### config.mk
export PLATFORM = ihp-sg13g2
export DESIGN_NAME = cache_arbiter
export DESIGN_NICKNAME = d
export VERILOG_FILES = /design/src/rtl/cache_arbiter.sv
export SDC_FILE = /design/constraint.sdc
export NUM_CORES = 1
export LEC_CHECK = 0
export ABC_AREA = 0
export BUFFER_PORTS_ARGS = -buffer_cell sg13g2_buf_2
export CAP_MARGIN = 25
export CORE_AREA = 20 20 453 456
export DETAILED_ROUTE_END_ITERATION = 8
export DIE_AREA = 0 0 473 476
export PLACE_DENSITY = 0.36
export SKIP_CTS_REPAIR_TIMING = 1
export SLEW_MARGIN = 20
export SYNTH_ARGS = -nofsm -noshare
export SYNTH_HDL_FRONTEND = slang
export SYNTH_SLANG_ARGS = --single-unit
### constraint.sdc
create_clock -name clk -period 1.2 [get_ports clk]
set_clock_uncertainty 0.05 [all_clocks]
set_input_delay 0.24 -clock clk [delete_from_list [all_inputs] [get_ports clk]]
set_output_delay 0.24 -clock clk [all_outputs]
set_load 0.01 [all_outputs]
### src/rtl/cache_arbiter.sv
// cache_arbiter: shares one burst physical-memory port between the icache and
// the dcache. One cacheline transaction runs at a time. The owner keeps the
// port until pmem_resp, and ties go round-robin so neither cache can starve.
//
// Ports:
//   clk, rst           system clock, synchronous active-high reset
//   i_pmem_*           icache side (read-only): request, address, fill data, resp
//   d_pmem_*           dcache side: read/write request, address, wdata, fill data, resp
//   pmem_*             physical memory side: read/write, address, wdata, rdata, resp
//
// pmem_read/pmem_write/pmem_address/pmem_wdata are registered. The *_pmem_resp
// and *_pmem_rdata outputs are combinational forwards of the memory response.
module cache_arbiter #(
    parameter int unsigned LINE_WIDTH = 256,
    parameter int unsigned ADDR_WIDTH = 32
) (
    input  logic                  clk,
    input  logic                  rst,

    input  logic                  i_pmem_read,
    input  logic [ADDR_WIDTH-1:0] i_pmem_address,
    output logic [LINE_WIDTH-1:0] i_pmem_rdata,
    output logic                  i_pmem_resp,

    input  logic                  d_pmem_read,
    input  logic                  d_pmem_write,
    input  logic [ADDR_WIDTH-1:0] d_pmem_address,
    input  logic [LINE_WIDTH-1:0] d_pmem_wdata,
    output logic [LINE_WIDTH-1:0] d_pmem_rdata,
    output logic                  d_pmem_resp,

    output logic                  pmem_read,
    output logic                  pmem_write,
    output logic [ADDR_WIDTH-1:0] pmem_address,
    output logic [LINE_WIDTH-1:0] pmem_wdata,
    input  logic [LINE_WIDTH-1:0] pmem_rdata,
    input  logic                  pmem_resp
);

    typedef enum logic [1:0] {
        IDLE   = 2'd0,
        I_BUSY = 2'd1,
        D_BUSY = 2'd2
    } state_e;

    typedef enum logic {
        GNT_I = 1'b0,
        GNT_D = 1'b1
    } grant_e;

    // Latched transaction presented to physical memory while an owner holds the port.
    typedef struct packed {
        logic                  rd;
        logic                  wr;
        logic [ADDR_WIDTH-1:0] addr;
        logic [LINE_WIDTH-1:0] wdata;
    } txn_t;

    state_e state_q, state_d;
    grant_e last_q,  last_d;
    txn_t   txn_q,   txn_d;

    logic i_req;
    logic d_req;

    assign i_req = i_pmem_read;
    assign d_req = d_pmem_read | d_pmem_write;

    // State, fairness pointer and latched transaction.
    always_ff @(posedge clk) begin
        if (rst) begin
            state_q <= IDLE;
            last_q  <= GNT_I;
            txn_q   <= '0;
        end else begin
            state_q <= state_d;
            last_q  <= last_d;
            txn_q   <= txn_d;
        end
    end

    // Arbitration and transaction tracking.
    always_comb begin
        state_d = state_q;
        last_d  = last_q;
        txn_d   = txn_q;

        unique case (state_q)
            IDLE: begin
                // On a tie the requester that did not win last time goes first.
                if (i_req && (!d_req || (last_q == GNT_D))) begin
                    state_d     = I_BUSY;
                    last_d      = GNT_I;
                    txn_d.rd    = 1'b1;
                    txn_d.wr    = 1'b0;
                    txn_d.addr  = i_pmem_address;
                    txn_d.wdata = '0;
                end else if (d_req) begin
                    state_d     = D_BUSY;
                    last_d      = GNT_D;
                    // An illegal read+write request is carried out as a write.
                    txn_d.rd    = d_pmem_read & ~d_pmem_write;
                    txn_d.wr    = d_pmem_write;
                    txn_d.addr  = d_pmem_address;
                    txn_d.wdata = d_pmem_wdata;
                end
            end
            I_BUSY, D_BUSY: begin
                if (pmem_resp) begin
                    state_d  = IDLE;
                    txn_d.rd = 1'b0;
                    txn_d.wr = 1'b0;
                end
            end
            default: begin
                state_d  = IDLE;
                txn_d.rd = 1'b0;
                txn_d.wr = 1'b0;
            end
        endcase
    end

    assign pmem_read    = txn_q.rd;
    assign pmem_write   = txn_q.wr;
    assign pmem_address = txn_q.addr;
    assign pmem_wdata   = txn_q.wdata;

    // Response goes to the current owner only; a response while idle is dropped.
    assign i_pmem_resp  = pmem_resp & (state_q == I_BUSY);
    assign d_pmem_resp  = pmem_resp & (state_q == D_BUSY);

    assign i_pmem_rdata = pmem_rdata;
    assign d_pmem_rdata = pmem_rdata;

    // The dcache must never ask for read and write in the same cycle.
    dcache_rw_exclusive: assert property (@(posedge clk) disable iff (rst)
        !(d_pmem_read && d_pmem_write));

endmodule

==> qor.yml, run 1 <==
outcome: "stopped before the end"
stop_stage: "detailed routing"
error: "[ERROR DRT-0255] Maze Route cannot find path of net pmem_rdata[22] in worker of routeBox ( 0 453600 ) ( 50400 476000 )."
synthDistinctLibCells: 23
cts_buffers: 46
die_h_microns: 476
ctsRootBufferMaster: "buf_16"
place_congestion: 0.5952
worst_path_end_type: "primary output"
netlist_area_sq_um: 26400
antenna_found_initial: 1
io_buffers: 617
synth-seq-cells: 293
gr-total-overflow: 0
grt_pass1_vias: 13570
chipWidth_microns: 473
grt_pass1_wl_microns: 158200
ys_warn_count: 1
clockBufferDepth: 3
grt-worst-endpoint: "d_pmem_resp"
htreeDepth: 3
yosysSeqAreaShare_pct: 54.39
grt_max_degree: 9
dp_hpwl_microns: 110300
synth_cells: 1616
grt_usage_pct: 6.919
syn_avg_cell_area_sq_um: 16.34
cts_sinks: 293
rows: 114
dp_slack_ps: -372.7
start_util_pct: 14.17
io_pins: 1386
==> layer usage <==
metal	global-route usage (%)
Metal2	12.32
Metal3	13.54
Metal4	0.1536
Metal5	1.335
==> per-stage QoR <==
step	cells	hold slack [ps]	area [sq um]	setup TNS (ps)	utilization, %
3_3_place_gp	2105	256.3	31440	-55220	16.87
2_1_floorplan	1908	243.4	28520	0	-
3_5_place_dp	2106	259.3	31450	-57610	16.87
4_1_cts	2157	-16.46	33680	-3272	18.07
5_1_grt	2165	1.011	33940	-126.9	18.21
==> cell families after synthesis <==
logic type / after synthesis / synth area share [%]
buffers and inverters: 685 / 22.61
multiplexers: 32 / 2.200
flip-flops: 293 / 54.39
other: 1 / 0.02750
AND/OR/NAND/NOR: 275 / 7.707
AO/OA/AOI/OAI: 330 / 13.07
==> synth_stat cells <==
| master | number | area [sq um] |
|---|---|---|
| buf_1 | 543 | 3941 |
| dfrbpq_1 | 293 | 14350 |
| nor2_1 | 258 | 1872 |
| a22oi_1 | 256 | 2777 |
| inv_1 | 69 | 375.6 |
| buf_8 | 58 | 1368 |
| a21oi_1 | 39 | 353.8 |
| o21ai_1 | 35 | 317.5 |
| mux2_1 | 32 | 580.6 |
| buf_4 | 7 | 101.6 |
| buf_2 | 5 | 45.36 |
| nor2b_1 | 4 | 36.29 |
| buf_16 | 3 | 136.1 |
| nor3_1 | 3 | 27.22 |
| nand2_1 | 2 | 14.52 |
| nand3_1 | 2 | 18.14 |
| and2_1 | 1 | 9.072 |
| and3_1 | 1 | 12.70 |
| nor2_2 | 1 | 10.89 |
| nor4_1 | 1 | 10.89 |
| or2_1 | 1 | 9.072 |
| or3_1 | 1 | 12.70 |
| tiehi | 1 | 7.258 |
==> run 2: changes to the inputs <==
Settings changed: CORE_AREA 20 20 453 456 to 20 20 459 462, DIE_AREA 0 0 473 476 to 0 0 479 482, PLACE_DENSITY 0.36 to default, PLACE_DENSITY_LB_ADDON from default to 0.15.
==> qor.yml, run 2 <==
power_density_nw_per_um2: 846.3
place_area_sq_um: 31410  # -0.13%
largest_reg_flops: 256
syn_avg_cell_area_sq_um: 16.34  # unchanged
synth-seq-cells: 293  # unchanged
io_pins: 1386  # unchanged
wirelength_microns: 126400
htreeDepth: 3  # unchanged
p_leak_nw: 10080
io_buffers: 617  # unchanged
cp_max_fo: 5
cp_num_buf_inv: 2
synthDistinctLibCells: 23  # unchanged
avgRoutedWirePerCell_microns: 58.51
viasPerCell: 5.635
path_cells: "buf_8 > nor2b_2 > and2_2 > buf_8"
maxCapViolations: 0
max_freq_mhz: 872.2
chipWidth_microns: 479  # +1.3%
r2r-end: "pmem_wdata[15]"
critPathMaxStageDelay_ps: 200
synth_area_leaders: "dfrbpq_1, buf_1, a22oi_1, nor2_1, buf_8"
grt_max_degree: 9  # unchanged
fin_util_pct: 17.64
dp_hpwl_microns: 111400  # +1.0%
slew_headroom_pct: 92.39
netlist_area_sq_um: 26400  # unchanged
critical_path.top_delay_family: "simple AND/OR/NAND/NOR gates"
routed-via-count: 12170
outcome: "finished clean"
rrSetupSlack_ps: 50
slew_viol_final: 0
ys_warn_count: 1  # unchanged
rsz0062_at_grt: "yes"
synth_top_area_share_pct: 54.39  # unchanged
die_h_microns: 482  # +1.3%
grt_pass1_wl_microns: 158100  # about the same
dp_slack_ps: -358.0  # +14.71 ps
synth_common_cells: "buf_1, dfrbpq_1, nor2_1"
clk_latency_ps: 280
drt-pass1-iter-count: 4
cp.required_ps: 910
final_cell_mix: "buf_2, tiehi, dfrbpq_1"
yosysSeqAreaShare_pct: 54.39  # unchanged
crit_path_end_kind: "output port"
clockBufferDepth: 3  # unchanged
post-route-period-util_pct: 95.55
finalNetCount: 2739
antenna_found_initial: 1  # unchanged
start_util_pct: 13.72  # -0.44 points
taps: 0
synth_most_common_cell: "buf_1"
rows: 116  # +1.8%
hold_depth: 3
cts_sinks: 293  # unchanged
hold_class: "in -> reg"
cp_common_cell: "buf_8"
drt_iter0_drc: 493
critPathSlowestCell: "dfrbpq_2"
ctsRootBufferMaster: "buf_16"
startpoint_type: "register"
grt_pass1_vias: 13510  # -0.44%
setup_viol: 0
synth_cells: 1616  # unchanged
critical_path_class: "reg -> out"
coreArea_sq_um: 192400
vdd_drop_max_v: 0.008197
r2r-start: "state_q[0]"
whs_endpoint: "pmem_wdata[244]"
min_from: "d_pmem_wdata[244]"
postRouteAntennaNets: 0
ff2ff_path_depth: 8
gr-total-overflow: 0  # unchanged
place_congestion: 0.6097  # +2.4%
layout_commonest_cell: "buf_2"
synth_flop_cell: "dfrbpq_1"
cts_tree: "done"
drive_gt1_share_pct: 37.19
die-area_sq_um: 230900
synth_top_cell_by_area: "dfrbpq_1"
drv_fanout: 0
fin_crit_ps: 1147
drc: 0
clk_pin_slew_ps: 30
final_area_sq_um: 33930
hold_viol: 0
grt_usage_pct: 6.767  # -0.15 points
crit_start: "state_q[1]"
fin_ws_ps: 53.45
cts_buffers: 46  # unchanged
syn2layout_area_growth_pct: 28.52
arrival_ps: 860
worstMarginPinSlew_ps: 190.9
## run 2: cell counts after synthesis
Identical to the previous run, type by type.
## run 2: power breakdown
| part | internal [mW] | switching, mW |
|---|---|---|
| registers | 14.4 | 0.401 |
| clock network | 6.00 | 3.28 |
| logic | 2.26 | 2.33 |
## run 2: cell families (layout without fill, tap and decap cells)
logic type	Yosys count	after routing	share of synthesized area [%]
AOI/OAI and AO/OA	330	330	13.07
other	1	294	0.02750
DFF	293	293	54.39
muxes	32	32	2.200
and+or+nand+nor	275	275	7.707
buffers and inverters	685	936	22.61
## run 2: worst min-delay path: stages
cell and delay (ps):
buf_2 60, a22oi_1 60, nor2_1 30
## run 2: layout make-up
| class | count | area (sq um) |
|---|---|---|
| Antenna cell | 1 | 5.443 |
| Clock buffer | 50 | 2246 |
| Fill cell | 13950 | 158400 |
| Inverter | 69 | 375.6 |
| Multi-Input combinational cell | 637 | 6096 |
| Sequential cell | 293 | 14360 |
| Tie cell | 293 | 2126 |
| Timing Repair Buffer | 817 | 8724 |
## run 2: routing by layer
| layer | global-route usage (%) | vias up | wire (microns) |
|---|---|---|---|
| Metal1 | - | 5921 | - |
| Metal2 | 12.46 | 6004 | 52780 |
| Metal3 | 13.64 | 205 | 69260 |
| Metal4 | 0.2936 | 41 | 1704 |
| Metal5 | 0.4428 | - | 2636 |
## run 2: worst max-delay path by stage
stage / cells after the start / end / slack, ps
CTS: 4 / d_pmem_resp / -110
floorplan: 8 / pmem_wdata[165] / 90
detailed placement: 9 / pmem_wdata[22] / -360
global placement: 8 / pmem_wdata[227] / -260
finish: 4 / d_pmem_resp / 50
global route: 4 / d_pmem_resp / -50
## run 2: metrics by stage
step,total power [mW],TNS [ps],std cells,hold WS [ps]
after floorplan,17.62,0,1908,243.4
after global placement,19.50,-36820,2105,256.0
after detailed placement,19.49,-50050,2107,253.1
after CTS,28.96,-626.7,2157,-9.053
after global routing,29.89,-880.1,2160,1.043
final,28.71,0,2160,86.42
Note: power is estimated with default switching activity, not from simulation.
==> run 3: changes to the inputs <==
Settings changed: CORE_AREA 20 20 459 462 to 20 20 450 453, DIE_AREA 0 0 479 482 to 0 0 470 473.
Clock period 1.2 ns to 1.05 ns, I/O delays scaled along.
==> qor.yml, run 3 (synthesis gave the netlist of run 2 again) <==
r2r-start: "state_q[0]"
rrSetupSlack_ps: -100  # -150 ps
cp_max_fo: 7  # +2
postRouteAntennaNets: 0  # unchanged
multi_input_area_sq_um: 6100  # about the same
fin_hold_ws_ps: 58.13  # -28.30 ps
whs_endpoint: "pmem_wdata[97]"
drc: 0  # unchanged
taps: 0  # unchanged
ctsRootBufferMaster: "buf_16"
path_cells: "nor2_2 > and3_2 > buf_8 > buf_16 > buf_16 > buf_2 > a22oi_1 > nor2_1"
die_h_microns: 473  # -1.9%
htreeDepth: 3  # unchanged
clk_pin_slew_ps: 30  # about the same
fin_util_pct: 19.77  # +2.1 points
critical_path.top_delay_family: "buffers and inverters"
dp_hpwl_microns: 112000  # +0.46%
cts_sinks: 293  # unchanged
grt_max_degree: 9  # unchanged
clk_latency_ps: 280  # about the same
critPathSlowestCell: "dfrbpq_2"
place_congestion: 0.6273  # +2.9%
cts_tree: "done"
clockBufferDepth: 3  # unchanged
drt-pass1-iter-count: 4  # unchanged
max_freq_mhz: 872.9
hold_viol: 0  # unchanged
slew_headroom_pct: 91.06  # -1.3 points
arrival_ps: 1250  # +390 ps
regArea_sq_um: 14360  # about the same
fin_crit_ps: 1146
avgRoutedWirePerCell_microns: 56.47  # -3.5%
drv_fanout: 0  # unchanged
syn2layout_area_growth_pct: 37.39
cp.required_ps: 1160  # +250 ps
slew_viol_final: 0  # unchanged
crit_path_end_kind: "register"
hold_depth: 3  # unchanged
drt_iter0_drc: 450  # -8.7%
worstMarginPinSlew_ps: 224.1  # +33.19 ps
cp_num_buf_inv: 4  # +2
die-area_sq_um: 222300  # -3.7%
maxCapViolations: 0  # unchanged
violations: "setup timing"
outcome: "complete, but fails checks"
io_buffers: 617  # unchanged
final_cell_mix: "buf_2, tiehi, dfrbpq_1"
antenna_found_initial: 0  # -1
cp_common_cell: "buf_16"
gr-total-overflow: 0  # unchanged
largest_reg_flops: 256  # unchanged
drive_gt1_share_pct: 36.99  # -0.20 points
chipWidth_microns: 470  # -1.9%
antennaDiodeCount: 0  # -1
num-fill-cells: 13100  # -6.1%
grt_pass1_wl_microns: 159100  # +0.64%
rows: 113  # -2.6%
vdd_drop_max_v: 0.02037  # +150%
finalNetCount: 2829  # +3.3%
viasPerCell: 5.538  # -1.7%
coreArea_sq_um: 183500  # -4.6%
p_leak_nw: 9441  # -6.4%
fin_tns_setup_ps: -8327  # -8327 ps
hold_class: "in -> reg"
startpoint_type: "register"
r2r-end: "pmem_wdata[59]"
wirelength_microns: 127000  # +0.50%
post-route-period-util_pct: 109.1
grt_usage_pct: 7.116  # +0.35 points
ff2ff_path_depth: 8  # unchanged
cts_buffers: 46  # unchanged
fin_ws_ps: -95.62  # -149.1 ps
routed-via-count: 12460  # +2.3%
setup_viol: 253  # +253
rsz0062_at_grt: "yes"
path_depth: 8  # +4
power_density_nw_per_um2: 934.4  # +10%
io_pins: 1386  # unchanged
critPathMaxStageDelay_ps: 190  # about the same
start_util_pct: 14.39  # +0.66 points
grt_pass1_vias: 13750  # +1.8%
layout_commonest_cell: "buf_2"
dp_slack_ps: -425.5  # -67.43 ps
critical_path_class: "reg -> reg"
min_from: "d_pmem_wdata[97]"
run 3: how the worst max path moves through the flow:
| stage | startpoint | end | slack [ps] |
|---|---|---|---|
| after floorplan | d_pmem_write | pmem_wdata[165] | -30 |
| after global placement | d_pmem_write | pmem_wdata[158] | -440 |
| after detailed placement | d_pmem_write | pmem_wdata[212] | -430 |
| after CTS | state_q[1] | d_pmem_resp | -210 |
| after global routing | state_q[0] | pmem_wdata[57] | -200 |
| final | state_q[0] | pmem_wdata[59] | -100 |
run 3: metal layers:
metal	track usage (%)	part of all wire, %	vias up	wire length [microns]
Metal1	-	-	6124	-
Metal3	14.82	57	214	71930
Metal4	0.3058	1.1	64	1393
Metal5	0.9721	3.8	-	4819
Metal2	11.87	38	6054	48860
run 3: stage by stage:
step	instance area, sq um	instances	power [mW]
5_1_grt	36270	2249	35.19
3_3_place_gp	31270	2110	22.23
3_5_place_dp	31270	2110	22.23
2_1_floorplan	28660	1908	20.21
6_report	36270	2249	33.89
4_1_cts	33520	2160	33.05
run 3: report_power, final:
| part | switching [mW] | total, mW | internal (mW) |
|---|---|---|---|
| sequential | 0.458 | 17.0 | 16.5 |
| clock | 3.86 | 10.7 | 6.86 |
| combinational | 2.92 | 6.21 | 3.29 |
| total | 7.24 | 33.9 | 26.6 |
run 3: worst register-to-register path: cells and delay by family (launching register included):
| family | cells | stage delay (ps) |
|---|---|---|
| AO/OA/AOI/OAI | 1 | 80 |
| buffers and inverters | 4 | 380 |
| flip-flops | 1 | 190 |
| AND/OR/NAND/NOR | 3 | 320 |
run 3: final cells by class:
class	count	area share, %
Sequential cell	293	39.59
Timing Repair Buffer	907	30.46
Multi-Input combinational cell	637	16.82
Clock buffer	50	6.193
Tie cell	293	5.863
Inverter	69	1.070
==> run 4: changes to the inputs <==
Settings changed: CELL_PAD_IN_SITES_DETAIL_PLACEMENT from default to 1, CELL_PAD_IN_SITES_GLOBAL_PLACEMENT from default to 1.
Clock period 1.05 ns to 1.4 ns, I/O delays scaled along.
==> qor.yml, run 4 (synthesis gave the netlist of run 2 again) <==
outcome: "finished clean"
cts_tree: "done"
viasPerCell: 5.552  # +0.25%
io_pins: 1386  # unchanged
total_power_mw: 24.60  # -27%
post-route-period-util_pct: 91.58  # -18 points
clk_pin_slew_ps: 30  # about the same
wirelength_microns: 117000  # -7.9%
rsz0062_at_grt: "no"
vdd_drop_max_v: 0.01063  # -48%
cp.required_ps: 1510  # +350 ps
drive_gt1_share_pct: 34.83  # -2.2 points
setup_viol: 0  # -100%
final_area_sq_um: 34610  # -4.6%
fin_crit_ps: 1282  # +136.5 ps
cts_sinks: 293  # unchanged
drt_iter0_drc: 407  # -9.6%
die-area_sq_um: 222300  # unchanged
crit_path_end_kind: "register"
dp_hpwl_microns: 101400  # -9.5%
p_sw_mw: 5.236  # -28%
largest_reg_flops: 256  # unchanged
io_buffers: 617  # unchanged
max_freq_mhz: 780.0  # -11%
critical_path_class: "reg -> reg"
grt_pass1_vias: 13810  # +0.41%
antenna_found_initial: 0  # unchanged
grt_pass1_wl_microns: 149800  # -5.9%
gr-total-overflow: 0  # unchanged
p_sw_share_pct: 21.29  # -0.064 points
place_area_sq_um: 31150  # -0.40%
p_int_mw: 19.35  # -27%
final_cell_mix: "buf_2, dfrbpq_1, tiehi"
postRouteAntennaNets: 0  # unchanged
maxCapViolations: 0  # unchanged
layout_commonest_cell: "buf_2"
htreeDepth: 3  # unchanged
hold_class: "in -> reg"
drt-pass1-iter-count: 4  # unchanged
power.share.sequential_pct: 51.6  # +1.6 points
startpoint_type: "register"
ctsRootBufferMaster: "buf_16"
power_density_nw_per_um2: 710.7  # -24%
grt_usage_pct: 6.560  # -0.56 points
min_from: "d_pmem_wdata[239]"
p_leak_nw: 9360  # -0.86%
num-fill-cells: 13670  # +4.3%
slew_headroom_pct: 91.76  # +0.70 points
r2r-start: "state_q[1]"
p_clk_share_pct: 32.7  # +1.0 points
drv_fanout: 0  # unchanged
pwr-share-comb_pct: 15.7  # -2.6 points
syn2layout_area_growth_pct: 31.10
hold_viol: 0  # unchanged
clk_latency_ps: 290  # about the same
clockBufferDepth: 3  # unchanged
die_h_microns: 473  # unchanged
cp_max_fo: 8  # +1
start_util_pct: 14.39  # unchanged
finalNetCount: 2808  # -0.74%
coreArea_sq_um: 183500  # unchanged
rows: 113  # unchanged
drc: 0  # unchanged
antennaDiodeCount: 0  # unchanged
crit_start: "state_q[1]"
chipWidth_microns: 470  # unchanged
arrival_ps: 1390  # +140 ps
slew_viol_final: 0  # unchanged
fin_tns_setup_ps: 0  # +8327 ps
taps: 0  # unchanged
cts_buffers: 46  # unchanged
routed-via-count: 12370  # -0.69%
worstMarginPinSlew_ps: 206.5  # -17.53 ps
grt_max_degree: 9  # unchanged
place_congestion: 0.5985  # -4.6%
avgRoutedWirePerCell_microns: 52.50  # -7.0%
[run 4: layer usage]
metal,up-vias,routed length [microns],global-route usage (%)
Metal5,-,2542,0.4694
Metal2,6061,49620,12.16
Metal4,60,876,0.1463
Metal3,179,63940,13.22
Metal1,6070,-,-
[run 4: path summary, 6_finish.rpt]
check | to | slack (ps) | depth (start not counted)
max | pmem_wdata[174] | 120 | 9
min | pmem_wdata[239] | 120 | 3
max reg2reg | pmem_wdata[174] | 120 | 9
min reg2reg | pmem_write | 250 | 2
[run 4: power by group through the flow]
stage          Combinational (mW)  Clock [mW]  Sequential, mW
3_3_place_gp                 3.78           0            12.8
5_1_grt                      4.26        8.59            12.8
3_5_place_dp                 3.78           0            12.8
6_report                     3.86        8.05            12.7
2_1_floorplan                2.28           0            12.8
4_1_cts                      3.79        8.25            12.7
[run 4: area by class of cell]
class                   instances  area, sq um  area share (%)
inverters                      69        375.6           1.085
flip-flops and latches        293        14350           41.47
clock buffers                  50         2246           6.490
repair buffers                886         9437           27.26
multi-input cells             637         6073           17.55
tie cells                     293         2126           6.144
[run 4: critical path: stages, from the launching register on]
cell and delay [ps]:
dfrbpq_1 240, nor2_2 90, o21ai_1 70, buf_2 150, buf_16 100, buf_16 80, buf_2 130, buf_8 110
a22oi_1 70, nor2_1 70
[run 4: through the flow]
| step | hold WS [ps] | util [%] | setup WS, ps | instances |
|---|---|---|---|---|
| 2_1_floorplan | 243.4 | - | 245.6 | 1908 |
| 3_5_place_dp | 250.9 | 16.97 | -275.5 | 2104 |
| 4_1_cts | 16.50 | 18.20 | 12.22 | 2154 |
| 6_report | 124.9 | 18.86 | 117.9 | 2228 |
| 5_1_grt | 0.1868 | 18.86 | 32.64 | 2228 |
| 3_3_place_gp | 247.4 | 16.96 | -241.4 | 2100 |
